==> config.mk <==
export PLATFORM = ihp-sg13g2
export DESIGN_NAME = mdu_ctrl
export DESIGN_NICKNAME = d
export VERILOG_FILES = /design/src/rtl/mdu_pkg.sv /design/src/rtl/mdu_lat_cnt.sv /design/src/rtl/mdu_ctrl.sv
export SDC_FILE = /design/constraint.sdc
export NUM_CORES = 1
export LEC_CHECK = 0
export ABC_AREA = 1
export BUFFER_PORTS_ARGS = -buffer_cell sg13g2_buf_1
export CORE_AREA = 20 20 178 213
export CTS_CLUSTER_DIAMETER = 40
export DETAILED_ROUTE_END_ITERATION = 8
export DIE_AREA = 0 0 198 233
export GPL_ROUTABILITY_DRIVEN = 1
export GPL_TIMING_DRIVEN = 0
export PLACE_DENSITY_LB_ADDON = 0.05
export SETUP_SLACK_MARGIN = 0.02
export SLEW_MARGIN = 10
export SYNTH_ARGS = -nofsm -noshare
export SYNTH_HDL_FRONTEND = slang
export SYNTH_HIERARCHICAL = 1
export SYNTH_SLANG_ARGS = --single-unit
==> constraint.sdc <==
create_clock -name clk -period 2.5 [get_ports clk]
set_clock_uncertainty 0.2 [all_clocks]
set_input_delay 0.25 -clock clk [delete_from_list [all_inputs] [get_ports clk]]
set_output_delay 0.25 -clock clk [all_outputs]
set_load 0.005 [all_outputs]
==> src/rtl/mdu_pkg.sv <==
// Shared types for the multiply/divide unit: op encodings, datapath opcodes, FSM state.
// The accumulate ops (madd/msub) are only active when MDU_MADD_EN is defined.
package mdu_pkg;

  localparam int CNT_W = 6;

  typedef enum logic [2:0] {
    OP_MULT  = 3'b000,
    OP_MULTU = 3'b001,
    OP_DIV   = 3'b010,
    OP_DIVU  = 3'b011,
    OP_MTHI  = 3'b100,
    OP_MTLO  = 3'b101,
    OP_MADD  = 3'b110,
    OP_MSUB  = 3'b111
  } mdu_op_e;

  typedef enum logic [1:0] {
    A2_MULTU = 2'b00,
    A2_MULT  = 2'b01,
    A2_DIVU  = 2'b10,
    A2_DIV   = 2'b11
  } alu2_op_e;

  typedef enum logic {
    ST_IDLE = 1'b0,
    ST_RUN  = 1'b1
  } mdu_state_e;

  // madd/msub reuse the signed multiplier
  function automatic alu2_op_e alu2_enc(input mdu_op_e o);
    alu2_op_e r;
    case (o)
      OP_MULTU: r = A2_MULTU;
      OP_DIV:   r = A2_DIV;
      OP_DIVU:  r = A2_DIVU;
      default:  r = A2_MULT;
    endcase
    return r;
  endfunction

endpackage

==> src/rtl/mdu_lat_cnt.sv <==
// Latency down-counter for the mul/div unit: loaded on acceptance, saturates at zero.
module mdu_lat_cnt
  import mdu_pkg::*;
(
  input  logic             clk,
  input  logic             rst,
  input  logic             load,
  input  logic [CNT_W-1:0] value,
  input  logic             dec,
  output logic             zero
);

  logic [CNT_W-1:0] count_r;

  // count register: reload wins over decrement, never wraps below zero
  always_ff @(posedge clk) begin
    if (rst) begin
      count_r <= {CNT_W{1'b0}};
    end else if (load) begin
      count_r <= value;
    end else if (dec && (count_r != {CNT_W{1'b0}})) begin
      count_r <= count_r - {{(CNT_W-1){1'b0}}, 1'b1};
    end else begin
      count_r <= count_r;
    end
  end

  assign zero = (count_r == {CNT_W{1'b0}});

endmodule

==> src/rtl/mdu_ctrl.sv <==
// Multiply/divide control: IDLE/RUN FSM, latched datapath operands and HI/LO registers.
// Define MDU_MADD_EN to enable madd/msub accumulation into {hi,lo}.
module mdu_ctrl
  import mdu_pkg::*;
#(
  parameter int MUL_LAT = 4,
  parameter int DIV_LAT = 33
) (
  input  logic        clk,
  input  logic        rst,
  input  logic        start,
  input  logic [2:0]  op,
  input  logic [31:0] a,
  input  logic [31:0] b,
  input  logic        cancel,
  output logic [31:0] alu2_a,
  output logic [31:0] alu2_b,
  output logic [1:0]  alu2_op,
  input  logic [63:0] alu2_c,
  output logic        busy,
  output logic        done,
  output logic [31:0] hi,
  output logic [31:0] lo
);

  localparam logic [CNT_W-1:0] MUL_LOAD = CNT_W'(MUL_LAT - 1);
  localparam logic [CNT_W-1:0] DIV_LOAD = CNT_W'(DIV_LAT - 1);

  mdu_state_e       state_r;
  mdu_op_e          op_s;
  logic             acc_r;
  logic             sub_r;
  logic             accept_s;
  logic             divz_s;
  logic             acc_s;
  logic             sub_s;
  logic             wr_hi_s;
  logic             wr_lo_s;
  logic [CNT_W-1:0] load_val_s;
  logic             cnt_zero_s;
  logic [63:0]      hilo_next_s;

  assign op_s = mdu_op_e'(op);

  // decode a start request seen in IDLE; cancel drops it entirely
  always_comb begin
    accept_s   = 1'b0;
    divz_s     = 1'b0;
    acc_s      = 1'b0;
    sub_s      = 1'b0;
    wr_hi_s    = 1'b0;
    wr_lo_s    = 1'b0;
    load_val_s = MUL_LOAD;
    if ((state_r == ST_IDLE) && start && !cancel) begin
      case (op_s)
        OP_MULT, OP_MULTU: accept_s = 1'b1;
        OP_DIV, OP_DIVU: begin
          load_val_s = DIV_LOAD;
          if (b == 32'd0) begin
            divz_s = 1'b1;
          end else begin
            accept_s = 1'b1;
          end
        end
        OP_MTHI: wr_hi_s = 1'b1;
        OP_MTLO: wr_lo_s = 1'b1;
        OP_MADD, OP_MSUB: begin
`ifdef MDU_MADD_EN
          accept_s = 1'b1;
          acc_s    = 1'b1;
          sub_s    = (op_s == OP_MSUB);
`else
          accept_s = 1'b0;
`endif
        end
        default: accept_s = 1'b0;
      endcase
    end else begin
      accept_s = 1'b0;
    end
  end

  // completion value: plain result or 64-bit modulo accumulate
  always_comb begin
    if (acc_r) begin
      if (sub_r) begin
        hilo_next_s = {hi, lo} - alu2_c;
      end else begin
        hilo_next_s = {hi, lo} + alu2_c;
      end
    end else begin
      hilo_next_s = alu2_c;
    end
  end

  mdu_lat_cnt u_lat_cnt (
    .clk   (clk),
    .rst   (rst),
    .load  (accept_s),
    .value (load_val_s),
    .dec   (state_r == ST_RUN),
    .zero  (cnt_zero_s)
  );

  // FSM with registered busy/done, datapath operand latches and HI/LO
  always_ff @(posedge clk) begin
    if (rst) begin
      state_r <= ST_IDLE;
      busy    <= 1'b0;
      done    <= 1'b0;
      hi      <= 32'd0;
      lo      <= 32'd0;
      alu2_a  <= 32'd0;
      alu2_b  <= 32'd0;
      alu2_op <= 2'b00;
      acc_r   <= 1'b0;
      sub_r   <= 1'b0;
    end else begin
      done <= 1'b0;
      case (state_r)
        ST_IDLE: begin
          if (accept_s) begin
            state_r <= ST_RUN;
            busy    <= 1'b1;
            alu2_a  <= a;
            alu2_b  <= b;
            alu2_op <= alu2_enc(op_s);
            acc_r   <= acc_s;
            sub_r   <= sub_s;
          end else if (divz_s) begin
            done <= 1'b1;
          end else if (wr_hi_s) begin
            hi <= a;
          end else if (wr_lo_s) begin
            lo <= a;
          end else begin
            state_r <= ST_IDLE;
          end
        end
        ST_RUN: begin
          // cancel beats completion in the same cycle
          if (cancel) begin
            state_r <= ST_IDLE;
            busy    <= 1'b0;
          end else if (cnt_zero_s) begin
            {hi, lo} <= hilo_next_s;
            done     <= 1'b1;
            state_r  <= ST_IDLE;
            busy     <= 1'b0;
          end else begin
            state_r <= ST_RUN;
          end
        end
        default: begin
          state_r <= ST_IDLE;
          busy    <= 1'b0;
        end
      endcase
    end
  end

endmodule

==> results.py, run 1 <==
metrics = {
    "route": {
        "ant_nets": 0,
        "first_pass_iters": 5,
        "routed_wl_um": 40900,
        "wire_per_inst_um": 25.8,
        "dr_total_vias": 8093,
        "via_per_inst": 5.11,
        "route.detailed.drc": 0,
        "drt_iter0_markers": 506,
    },
    "min_path": {
        "min_path_cells": 4,
        "worstHoldPathType": "input pin to flop",
        "hold_start": "alu2_c[4]",
        "min_to": "lo[4]",
    },
    "status": {
        "status": "finished, violations left",
        "violations": "max-fanout violations",
    },
    "sta": {
        "max_freq_ghz": 0.438,
        "period_minus_slack_ps": 2290,
        "relSlewSlack": 0.825,
        "worst_slew_pin_slew_ps": 439,
        "rsz0062_at_grt": "no",
        "worst_slack_ps": 215,
        "fin_setup_tns_ps": 0,
        "whs_ps": 7.57,
        "hold_viol": 0,
        "fin_crit_sh": 0.914,
        "setup_viol": 0,
        "drv_slew": 0,
        "drv_fanout": 1,
    },
    "global_route": {
        "grt_pass1_vias": 8406,
        "grt_use_metal4": 0.00574,
        "overflow": 0,
        "grt_max_degree": 17,
        "grtUsagemetal2": 0.298,
        "grt_use_total": 0.118,
        "grt.busiest_layer": "Metal2",
        "grt_pass1_wl_um": 60900,
        "antenna_found_initial": 0,
        "grt.metal3_usage": 0.180,
    },
    "critical_path": {
        "critPathArrivalTime_ps": 2330,
        "crit_type": "input pin to flop",
        "cp-start-kind": "input pin",
        "path_delay_family": "buffers and inverters",
        "crit_chain": "dlygate4sd3_1 -> buf_1 -> nor2_1 -> nand2_1 -> nor2_1 -> nand2_1 -> nor2_2 -> nand2_2 -> nand2_2 -> inv_4 -> buf_4 -> buf_1 -> buf_4 -> buf_1 -> inv_2 -> nand2_2 -> nor2_1 -> nor3_2",
        "endpoint_kind": "flop",
        "cp_num_cells": 18,
        "reg2reg_to": "lo[26]",
        "r2r_slack_ps": 300,
        "max_stage_delay_ps": 370,
        "crit_required_ps": 2550,
        "cpMaxStageDelayCell": "dlygate4sd3_1",
        "path_buf_inv": 8,
        "r2r-start": "u_lat_cnt/count_r[0]",
        "worstPathMaxFanout": 8,
        "reg2regPathDepth": 11,
    },
    "layout": {
        "stdcell_count": 1585,
        "stdcell_area_mm2": 0.0215,
        "post-route-util": 0.722,
        "antenna_cells": 0,
        "area_growth_syn_to_layout_pct": 48.5,
        "final_net_count": 1711,
        "drive_gt1_frac": 0.172,
    },
    "pwr": {
        "finalPower_mw": 6.57,
        "irDropWorstVdd_uv": 5300,
        "power_density_mw_per_mm2": 306,
        "leakagePower_nw": 697,
    },
    "placed_design": {
        "dpl_cell_area_mm2": 0.0178,
        "dp_cells": 1398,
        "pre_cts_slack_ps": 63.7,
        "place.gp.congestion": 0.593,
        "dpl.hpwl_um": 31100,
        "numPortBuffers": 266,
    },
    "floorplanning": {
        "die_area_mm2": 0.0461,
        "core.rowCount": 50,
        "die_h_um": 233,
        "die_w_um": 198,
        "io-pin-count": 267,
        "start_util": 0.486,
        "taps": 0,
        "fp.coreArea_mm2": 0.0298,
    },
    "clock_tree": {
        "postCtsSetupBuffers": 0,
        "cts_tree": "built",
        "htree_levels": 5,
        "path_clk_slew_ps": 20,
        "cts_buffers": 49,
        "clock_latency_ps": 360,
        "cts-root-buf": "buf_8",
        "cts.sinks": 139,
        "ctsLongestPathBuffers": 3,
    },
    "synthesis": {
        "synth.area.top_cells": "dfrbpq_1 (47%), nor2_1 (7.4%), nor2b_2 (5.8%)",
        "yosys.cell_types.count": 27,
        "synth_commonest_cells": "nor2_1 (148), dfrbpq_1 (139), nand2_1 (101)",
        "synthFlopType": "dfrbpq_1",
        "yosysWarnings": 4,
        "syn_inst": 933,
        "postSynthAreaPerCell_um2": 15.5,
        "synth_top_area_frac": 0.471,
        "yosysMostFrequentCell": "nor2_1",
        "synth.largest_area_cell": "dfrbpq_1",
        "ys_ff_latch": 139,
        "seq_area_frac_synth": 0.471,
        "netlist_area_mm2": 0.0145,
    },
    "run": {
        "max_cap_viol_count": 0,
    },
}
## cells by family after synthesis
| group | Yosys count | synth area share |
|---|---|---|
| simple gates | 502 | 0.315 |
| buf+inv | 144 | 0.122 |
| compound gates | 145 | 0.0910 |
| flops | 139 | 0.471 |
| other cells | 3 | 0.00151 |
## flip-flops by register name (all words and copies together), names as in the netlist
name,flops
alu2_a,32
state_r,1
alu2_b,32
u_lat_cnt/count_r,6
hi,32
lo,32
busy,1
alu2_op,2
done,1
## metal layers
layer   vias up  wire (µm)
Metal1     4206          -
Metal2     3671      21700
Metal3      216      17600
Metal4        0       1580
Metal5        -          0
## cells in the final DEF (no fill, tap or decap), drive strengths merged
cell           n
a21oi         76
and2           2
and3           1
buf          438
dfrbpq       139
dlygate4sd3  127
inv           92
nand2        162
nand2b         1
nand3         69
nand4          2
nor2         195
nor2b         67
nor3           3
o21ai         69
tiehi        139
tielo          3
## repair_timing
action,CTS,global route
gates resized for setup,1,1
pin swaps,0,0
cloned,0,0
endpoints found under the setup margin,1,26
hold endpoints to repair,128,0
hold buffers,127,0
## tightest hold or removal path, delay by kind of cell
| kind | cells | cell delay (ps) |
|---|---|---|
| AOI/OAI and AO/OA | 1 | 80 |
| buffers and inverters | 1 | 50 |
| and+or+nand+nor | 2 | 130 |
## power by group
group	switching, mW	internal, mW	total [mW]
combinational	0.326	0.332	0.658
sequential	0.0386	3.14	3.18
clock	0.819	1.91	2.73
## layout make-up
cell class | instances | area (µm²)
Buffer | 63 | 1300
Clock buffer | 49 | 1500
Clock inverter | 11 | 59.9
Fill cell | 1380 | 8280
Inverter | 81 | 463
Multi-Input combinational cell | 647 | 5870
Sequential cell | 139 | 6810
Tie cell | 142 | 1030
Timing Repair Buffer | 453 | 4440
## worst max path at each step
stage / from / endpoint / slack [ps]
floorplan: b[29] / u_lat_cnt/count_r[4] / 980
global placement: b[30] / u_lat_cnt/count_r[4] / 620
detailed placement: u_lat_cnt/count_r[0] / lo[26] / 60
CTS: u_lat_cnt/count_r[0] / hi[14] / 110
global route: b[19] / u_lat_cnt/count_r[4] / 50
finish: b[1] / u_lat_cnt/count_r[5] / 210
(Power assumes the default switching activity.)
==> run 2: changes to the inputs <==
--- a/config.mk
+++ b/config.mk
@@ -7,10 +7,10 @@
 export LEC_CHECK = 0
 export ABC_AREA = 1
 export BUFFER_PORTS_ARGS = -buffer_cell sg13g2_buf_1
-export CORE_AREA = 20 20 178 213
+export CORE_AREA = 20 20 169 201
 export CTS_CLUSTER_DIAMETER = 40
 export DETAILED_ROUTE_END_ITERATION = 8
-export DIE_AREA = 0 0 198 233
+export DIE_AREA = 0 0 189 221
 export GPL_ROUTABILITY_DRIVEN = 1
 export GPL_TIMING_DRIVEN = 0
 export PLACE_DENSITY_LB_ADDON = 0.05
@@ -18,5 +18,4 @@
 export SLEW_MARGIN = 10
 export SYNTH_ARGS = -nofsm -noshare
 export SYNTH_HDL_FRONTEND = slang
-export SYNTH_HIERARCHICAL = 1
 export SYNTH_SLANG_ARGS = --single-unit
==> run 2 against run 1 <==
  * The flow still finishes with violations (max-fanout violations)
  * Routed wire length is 1.4% lower
  * Utilization rose by 3.9 points
  * Via count fell by 5.6%
  * Synthesized cell count down 18%
  * Clock-buffer cell count unchanged
  * Global-route usage increased by 1.2 points
  * Die area is 9.5% lower
  * Flip-flop and latch count is the same
  * Power shrank 0.53%
  * Synthesized area down 12%
  * Maximum frequency is 2.8% lower
  * Critical path depth unchanged
  * Largest power group unchanged
==> results.py, run 2 <==
metrics = {
    "clock_tree": {
        "postCtsSetupBuffers": 0,
        "htree_levels": 5,
        "cts_buffers": 49,
        "cts.sinks": 139,
        "path_clk_slew_ps": 30,
        "cts-root-buf": "buf_8",
        "clock_latency_ps": 380,
        "cts_tree": "built",
        "ctsLongestPathBuffers": 3,
    },
    "global_route": {
        "overflow": 0,
        "grt_pass1_vias": 7739,
        "grt_max_degree": 17,
        "antenna_found_initial": 0,
        "grt_use_total": 0.130,
        "grt_pass1_wl_um": 59100,
    },
    "floorplanning": {
        "core.rowCount": 47,
        "die_h_um": 221,
        "start_util": 0.484,
        "taps": 0,
        "die_area_mm2": 0.0418,
        "fp.coreArea_mm2": 0.0264,
        "io-pin-count": 267,
        "die_w_um": 189,
    },
    "synthesis": {
        "postSynthAreaPerCell_um2": 16.7,
        "synth_compound_area_frac": 0.193,
        "yosysWarnings": 1,
        "syn_inst": 765,
        "netlist_area_mm2": 0.0128,
        "yosys.area_share.simple": 0.181,
        "synthFlopType": "dfrbpq_1",
        "synth_xor_area_frac": 0.00227,
        "ys_ff_latch": 139,
        "synth.largest_area_cell": "dfrbpq_1",
        "synth_mux_area_frac": 0,
        "yosys.cell_types.count": 27,
        "synth_commonest_cells": "a21oi_1 (171), dfrbpq_1 (139), o21ai_1 (100)",
        "synth.area.top_cells": "dfrbpq_1 (53%), a21oi_1 (12%), o21ai_1 (7.1%)",
        "seq_area_frac_synth": 0.532,
        "yosysMostFrequentCell": "a21oi_1",
        "synth_comb_area_leader": "compound AO/OA/AOI/OAI gates",
        "synth_top_area_frac": 0.532,
    },
    "sta": {
        "setup_viol": 0,
        "fin_setup_tns_ps": 0,
        "hold_viol": 0,
        "rsz0062_at_grt": "no",
        "whs_ps": 29.8,
        "drv_slew": 0,
        "period_minus_slack_ps": 2350,
        "relSlewSlack": 0.888,
        "drv_fanout": 1,
        "fin_crit_sh": 0.941,
        "max_freq_ghz": 0.425,
        "worst_slew_pin_slew_ps": 280,
    },
    "critical_path": {
        "r2r_slack_ps": 280,
        "r2r-start": "state_r",
        "reg2regPathDepth": 9,
        "endpoint_kind": "flop",
        "crit_type": "input pin to flop",
        "crit_chain": "dlygate4sd3_1 -> buf_1 -> nor2_1 -> nor2b_1 -> nand2_1 -> nor2_2 -> nand2_1 -> nand2_2 -> buf_8 -> buf_1 -> nand3_1 -> buf_8 -> buf_2 -> buf_16 -> buf_1 -> nand2b_2 -> nand2_2 -> nor2_2",
        "max_stage_delay_ps": 360,
        "cpMaxStageDelayCell": "dlygate4sd3_1",
        "crit_required_ps": 2560,
        "reg2reg_to": "lo[4]",
        "cpMostUsedCell": "buf_1",
        "critPathArrivalTime_ps": 2410,
        "worstPathMaxFanout": 8,
        "cp-start-kind": "input pin",
        "path_delay_family": "buffers and inverters",
        "path_buf_inv": 8,
    },
    "pwr": {
        "power_density_mw_per_mm2": 325,
        "irDropWorstVdd_uv": 7840,
        "finalPower_mw": 6.53,
        "leakagePower_nw": 572,
    },
    "route": {
        "route.metal4.wl_um": 2470,
        "wl_metal3_um": 16600,
        "dr_total_vias": 7640,
        "routedLengthmetal2_um": 21200,
        "route.detailed.drc": 0,
        "ant_nets": 0,
        "drt_iter0_markers": 546,
        "wire_per_inst_um": 28.2,
        "via_per_inst": 5.34,
        "routed_wl_um": 40300,
        "first_pass_iters": 5,
    },
    "layout": {
        "drive_gt1_frac": 0.139,
        "final_net_count": 1557,
        "post-route-util": 0.761,
        "area_growth_syn_to_layout_pct": 57.2,
        "multiInputGateArea_mm2": 0.00481,
        "final_common_cell": "buf_1",
        "layout_common_cells": "buf_1 (346), a21oi_1 (171), dlygate4sd3_1 (149)",
        "stdcell_count": 1431,
        "seqCellArea_mm2": 0.00681,
        "fillerInstances": 1130,
        "antenna_cells": 0,
    },
    "status": {
        "status": "finished, violations left",
        "violations": "max-fanout violations",
    },
    "min_path": {
        "min_path_cells": 5,
        "worstHoldPathType": "input pin to flop",
        "min_to": "done",
        "hold_start": "cancel",
    },
    "placed_design": {
        "place.gp.congestion": 0.596,
        "dp_cells": 1222,
        "numPortBuffers": 265,
        "dpl.hpwl_um": 29800,
    },
    "run": {
        "max_cap_viol_count": 0,
    },
}
[run 2: changes by cell type after synthesis, moves of 11 or more]
cell      delta
nor2_1     -118
a21oi_1     +95
nand2_1     -72
nand3_1     -62
nor2b_2     -36
nand2_2     -32
o21ai_1     +31
nand2b_2    +28
nor2b_1     +28
nor2_2      -16
buf_16      -15
buf_4       -12
buf_8       +11
[run 2: repair_timing]
item                                   in CTS  in global routing
endpoints found under the hold margin     134                  1
resized for setup                           0                  1
hold buffers                              148                  1
setup endpoints to repair                   0                 27
[run 2: per-layer routing]
layer,share of wire,global-route usage
Metal2,0.53,0.341
Metal3,0.41,0.188
Metal4,0.061,0.00886
Metal5,0,0
[run 2: how the worst max path moves through the flow]
stage	from	to	slack [ps]	depth (start not counted)
after floorplan	b[22]	hi[0]	1050	14
after global routing	b[0]	alu2_a[3]	20	15
after detailed placement	op[1]	hi[0]	-30	17
after CTS	b[2]	hi[15]	30	19
final	b[0]	hi[15]	150	18
after global placement	b[22]	alu2_a[7]	730	12
[run 2: cell type report]
| type | instances | share of cell area |
|---|---|---|
| buffer | 55 | 0.0378 |
| clock buffer | 49 | 0.0748 |
| clock inverter | 11 | 0.00298 |
| inverter | 73 | 0.0200 |
| multi-input combinational | 497 | 0.239 |
| sequential | 139 | 0.339 |
| tie | 139 | 0.0502 |
| timing repair buffer | 468 | 0.236 |
[run 2: cells by family after synthesis]
kind of cell,Yosys count
AND/OR/NAND/NOR,223
AO/OA/AOI/OAI,272
buffers and inverters,128
other,1
XOR/XNOR,2
flip-flops,139
[run 2: where the power goes]
group          switching, mW  internal (mW)
clock                  0.828           1.91
combinational          0.297          0.325
sequential            0.0325           3.14
[run 2: worst reg2reg max path, delay by kind of cell (launching register included)]
kind	cells	stage delay [ps]
compound gates	2	220
buf+inv	7	1470
flops	1	200
[run 2: through the flow]
step           cell area [µm²]  worst slack [ps]
3_3_place_gp             15700               731
5_1_grt                  20100              20.0
6_report                 20100               148
2_1_floorplan            13800              1050
4_1_cts                  20100              32.5
3_5_place_dp             16100             -29.3
==> run 3: changes to the inputs <==
--- a/config.mk
+++ b/config.mk
@@ -14,6 +14,7 @@
 export GPL_ROUTABILITY_DRIVEN = 1
 export GPL_TIMING_DRIVEN = 0
 export PLACE_DENSITY_LB_ADDON = 0.05
+export REMOVE_ABC_BUFFERS = 1
 export SETUP_SLACK_MARGIN = 0.02
 export SLEW_MARGIN = 10
 export SYNTH_ARGS = -nofsm -noshare
==> constraint.sdc (replaced) <==
create_clock -name clk -period 3.05 [get_ports clk]
set_clock_uncertainty 0.2 [all_clocks]
set_input_delay 0.305 -clock clk [delete_from_list [all_inputs] [get_ports clk]]
set_output_delay 0.305 -clock clk [all_outputs]
set_load 0.005 [all_outputs]
==> run 3 against run 2 <==
  * Clock power decreased by 19%
  * Sequential share of layout area increased by 2.2 points
  * Via count decreased by 8.6%
  * Combinational power decreased by 31%
  * Clock-buffer cell count unchanged
  * Register-to-register slack improved by 370 ps
  * The run still ends with max-fanout violations unresolved
==> results.py, run 3 (same netlist as run 2, synthesis figures left out) <==
metrics = {
    "status": {
        "status": "finished, violations left",
        "violations": "max-fanout violations",
    },
    "route": {
        "route.detailed.drc": 0,
        "dr_total_vias": 6980,
        "first_pass_iters": 4,
        "wire_per_inst_um": 24.8,
        "via_per_inst": 5.12,
        "ant_nets": 0,
        "drt_iter0_markers": 307,
        "routed_wl_um": 33800,
    },
    "pwr": {
        "internal_power_mw": 4.35,
        "power_switching_mw": 0.907,
        "power_density_mw_per_mm2": 279,
        "leakagePower_nw": 621,
        "p_seq_frac": 0.494,
        "irDropWorstVdd_uv": 2990,
        "comb_power_share": 0.081,
        "finalPower_mw": 5.26,
        "switching_share": 0.173,
        "clock_power_share": 0.425,
    },
    "placed_design": {
        "pre_cts_slack_ps": 366,
        "place.gp.congestion": 0.586,
        "numPortBuffers": 266,
        "dpl.hpwl_um": 25300,
        "dp_cells": 1199,
    },
    "floorplanning": {
        "die_w_um": 189,
        "die_h_um": 221,
        "io-pin-count": 267,
        "start_util": 0.484,
        "taps": 0,
        "core.rowCount": 47,
        "die_area_mm2": 0.0418,
        "fp.coreArea_mm2": 0.0264,
    },
    "clock_tree": {
        "htree_levels": 5,
        "cts.sinks": 139,
        "cts_buffers": 49,
        "cts_resized": 0,
        "clock_latency_ps": 370,
        "ctsLongestPathBuffers": 3,
        "cts_tree": "built",
        "path_clk_slew_ps": 20,
        "cts-root-buf": "buf_8",
    },
    "global_route": {
        "grt_max_degree": 17,
        "grt_pass1_wl_um": 50600,
        "grt_use_total": 0.108,
        "antenna_found_initial": 0,
        "overflow": 0,
        "grt_pass1_vias": 7049,
    },
    "layout": {
        "final_net_count": 1490,
        "area_growth_syn_to_layout_pct": 47.4,
        "layout_common_cells": "buf_1 (351), a21oi_1 (171), dfrbpq_1 (139), tiehi (139), dlygate4sd3_1 (105)",
        "drive_gt1_frac": 0.125,
        "antenna_cells": 0,
        "stdcell_count": 1364,
        "final_common_cell": "buf_1",
    },
    "sta": {
        "max_freq_ghz": 0.370,
        "rsz0062_at_grt": "no",
        "hold_viol": 0,
        "drv_fanout": 1,
        "relSlewSlack": 0.902,
        "fin_crit_sh": 0.886,
        "worst_slew_pin_slew_ps": 245,
        "drv_slew": 0,
        "worst_slack_ps": 348,
        "period_minus_slack_ps": 2700,
        "setup_viol": 0,
    },
    "critical_path": {
        "crit_start": "b[7]",
        "reg2regPathDepth": 13,
        "worstSetupEndpoint": "hi[17]",
        "endpoint_kind": "flop",
        "r2r_slack_ps": 650,
        "reg2reg_to": "hi[17]",
        "worstPathMaxFanout": 8,
        "crit_type": "input pin to flop",
        "critPathArrivalTime_ps": 2750,
        "crit_required_ps": 3100,
        "cp-start-kind": "input pin",
        "r2r-start": "state_r",
    },
    "run": {
        "max_cap_viol_count": 0,
    },
    "min_path": {
        "worstHoldPathType": "input pin to flop",
    },
}
## run 3: layer usage
layer / vias up / wire (µm) / GRT usage
Metal2: 3167 / 18200 / 0.278
Metal4: 0 / 896 / 0.00205
Metal5: - / 0 / 0
Metal1: 3671 / - / -
Metal3: 142 / 14700 / 0.168
## run 3: per-stage QoR
step | setup TNS [ps] | cell area (µm²) | util | hold WS, ps
final | 0 | 18900 | 0.713 | 24.9
after global routing | 0 | 18900 | 0.713 | 8.98
after CTS | 0 | 18800 | 0.713 | 2.81
after detailed placement | 0 | 15600 | 0.589 | 76.9
after global placement | -244200 | 15000 | 0.566 | 74.4
after floorplan | -68640 | 13000 | - | 74.8
## run 3: worst max-delay path, cell delays in order
cell and delay (ps):
dlygate4sd3_1 370, buf_1 90, nor2_1 70, nand2_1 60, nor2_1 100, nand2_1 100
nor2_2 80, nand2_1 90, nand2_2 60, buf_1 120, buf_1 200, nand3_1 190
buf_1 170, buf_1 180, buf_1 180, buf_1 200, nand2b_1 70, nand2_1 50
nor2_1 60
## run 3: timing repair
action                                 4_1_cts  5_1_grt
endpoints found under the hold margin      103        1
setup buffers                                0        0
hold buffers                               104        1
## run 3: power by group through the flow
stage,sequential [mW],combinational (mW),clock [mW]
global route,2.60,0.473,2.34
floorplan,2.62,0.200,0
finish,2.60,0.427,2.23
detailed placement,2.62,0.336,0
global placement,2.62,0.353,0
CTS,2.60,0.421,2.25
## run 3: cell type report
type	instances	area, µm²
multi-input combinational	497	4810
clock buffer	49	1500
fill	1218	7580
sequential	139	6810
timing repair buffer	456	4260
inverter	73	403
tie	139	1010
clock inverter	11	59.9
## run 3: worst min-delay path by stage
stage	cells past startpoint	slack, ps	end	from
2_1_floorplan	2	70	alu2_a[0]	alu2_a[0]
3_3_place_gp	2	70	alu2_a[6]	alu2_a[6]
3_5_place_dp	2	80	alu2_a[10]	alu2_a[10]
4_1_cts	4	3	hi[10]	alu2_c[42]
5_1_grt	4	9	hi[9]	alu2_c[41]
6_report	4	20	hi[30]	alu2_c[62]
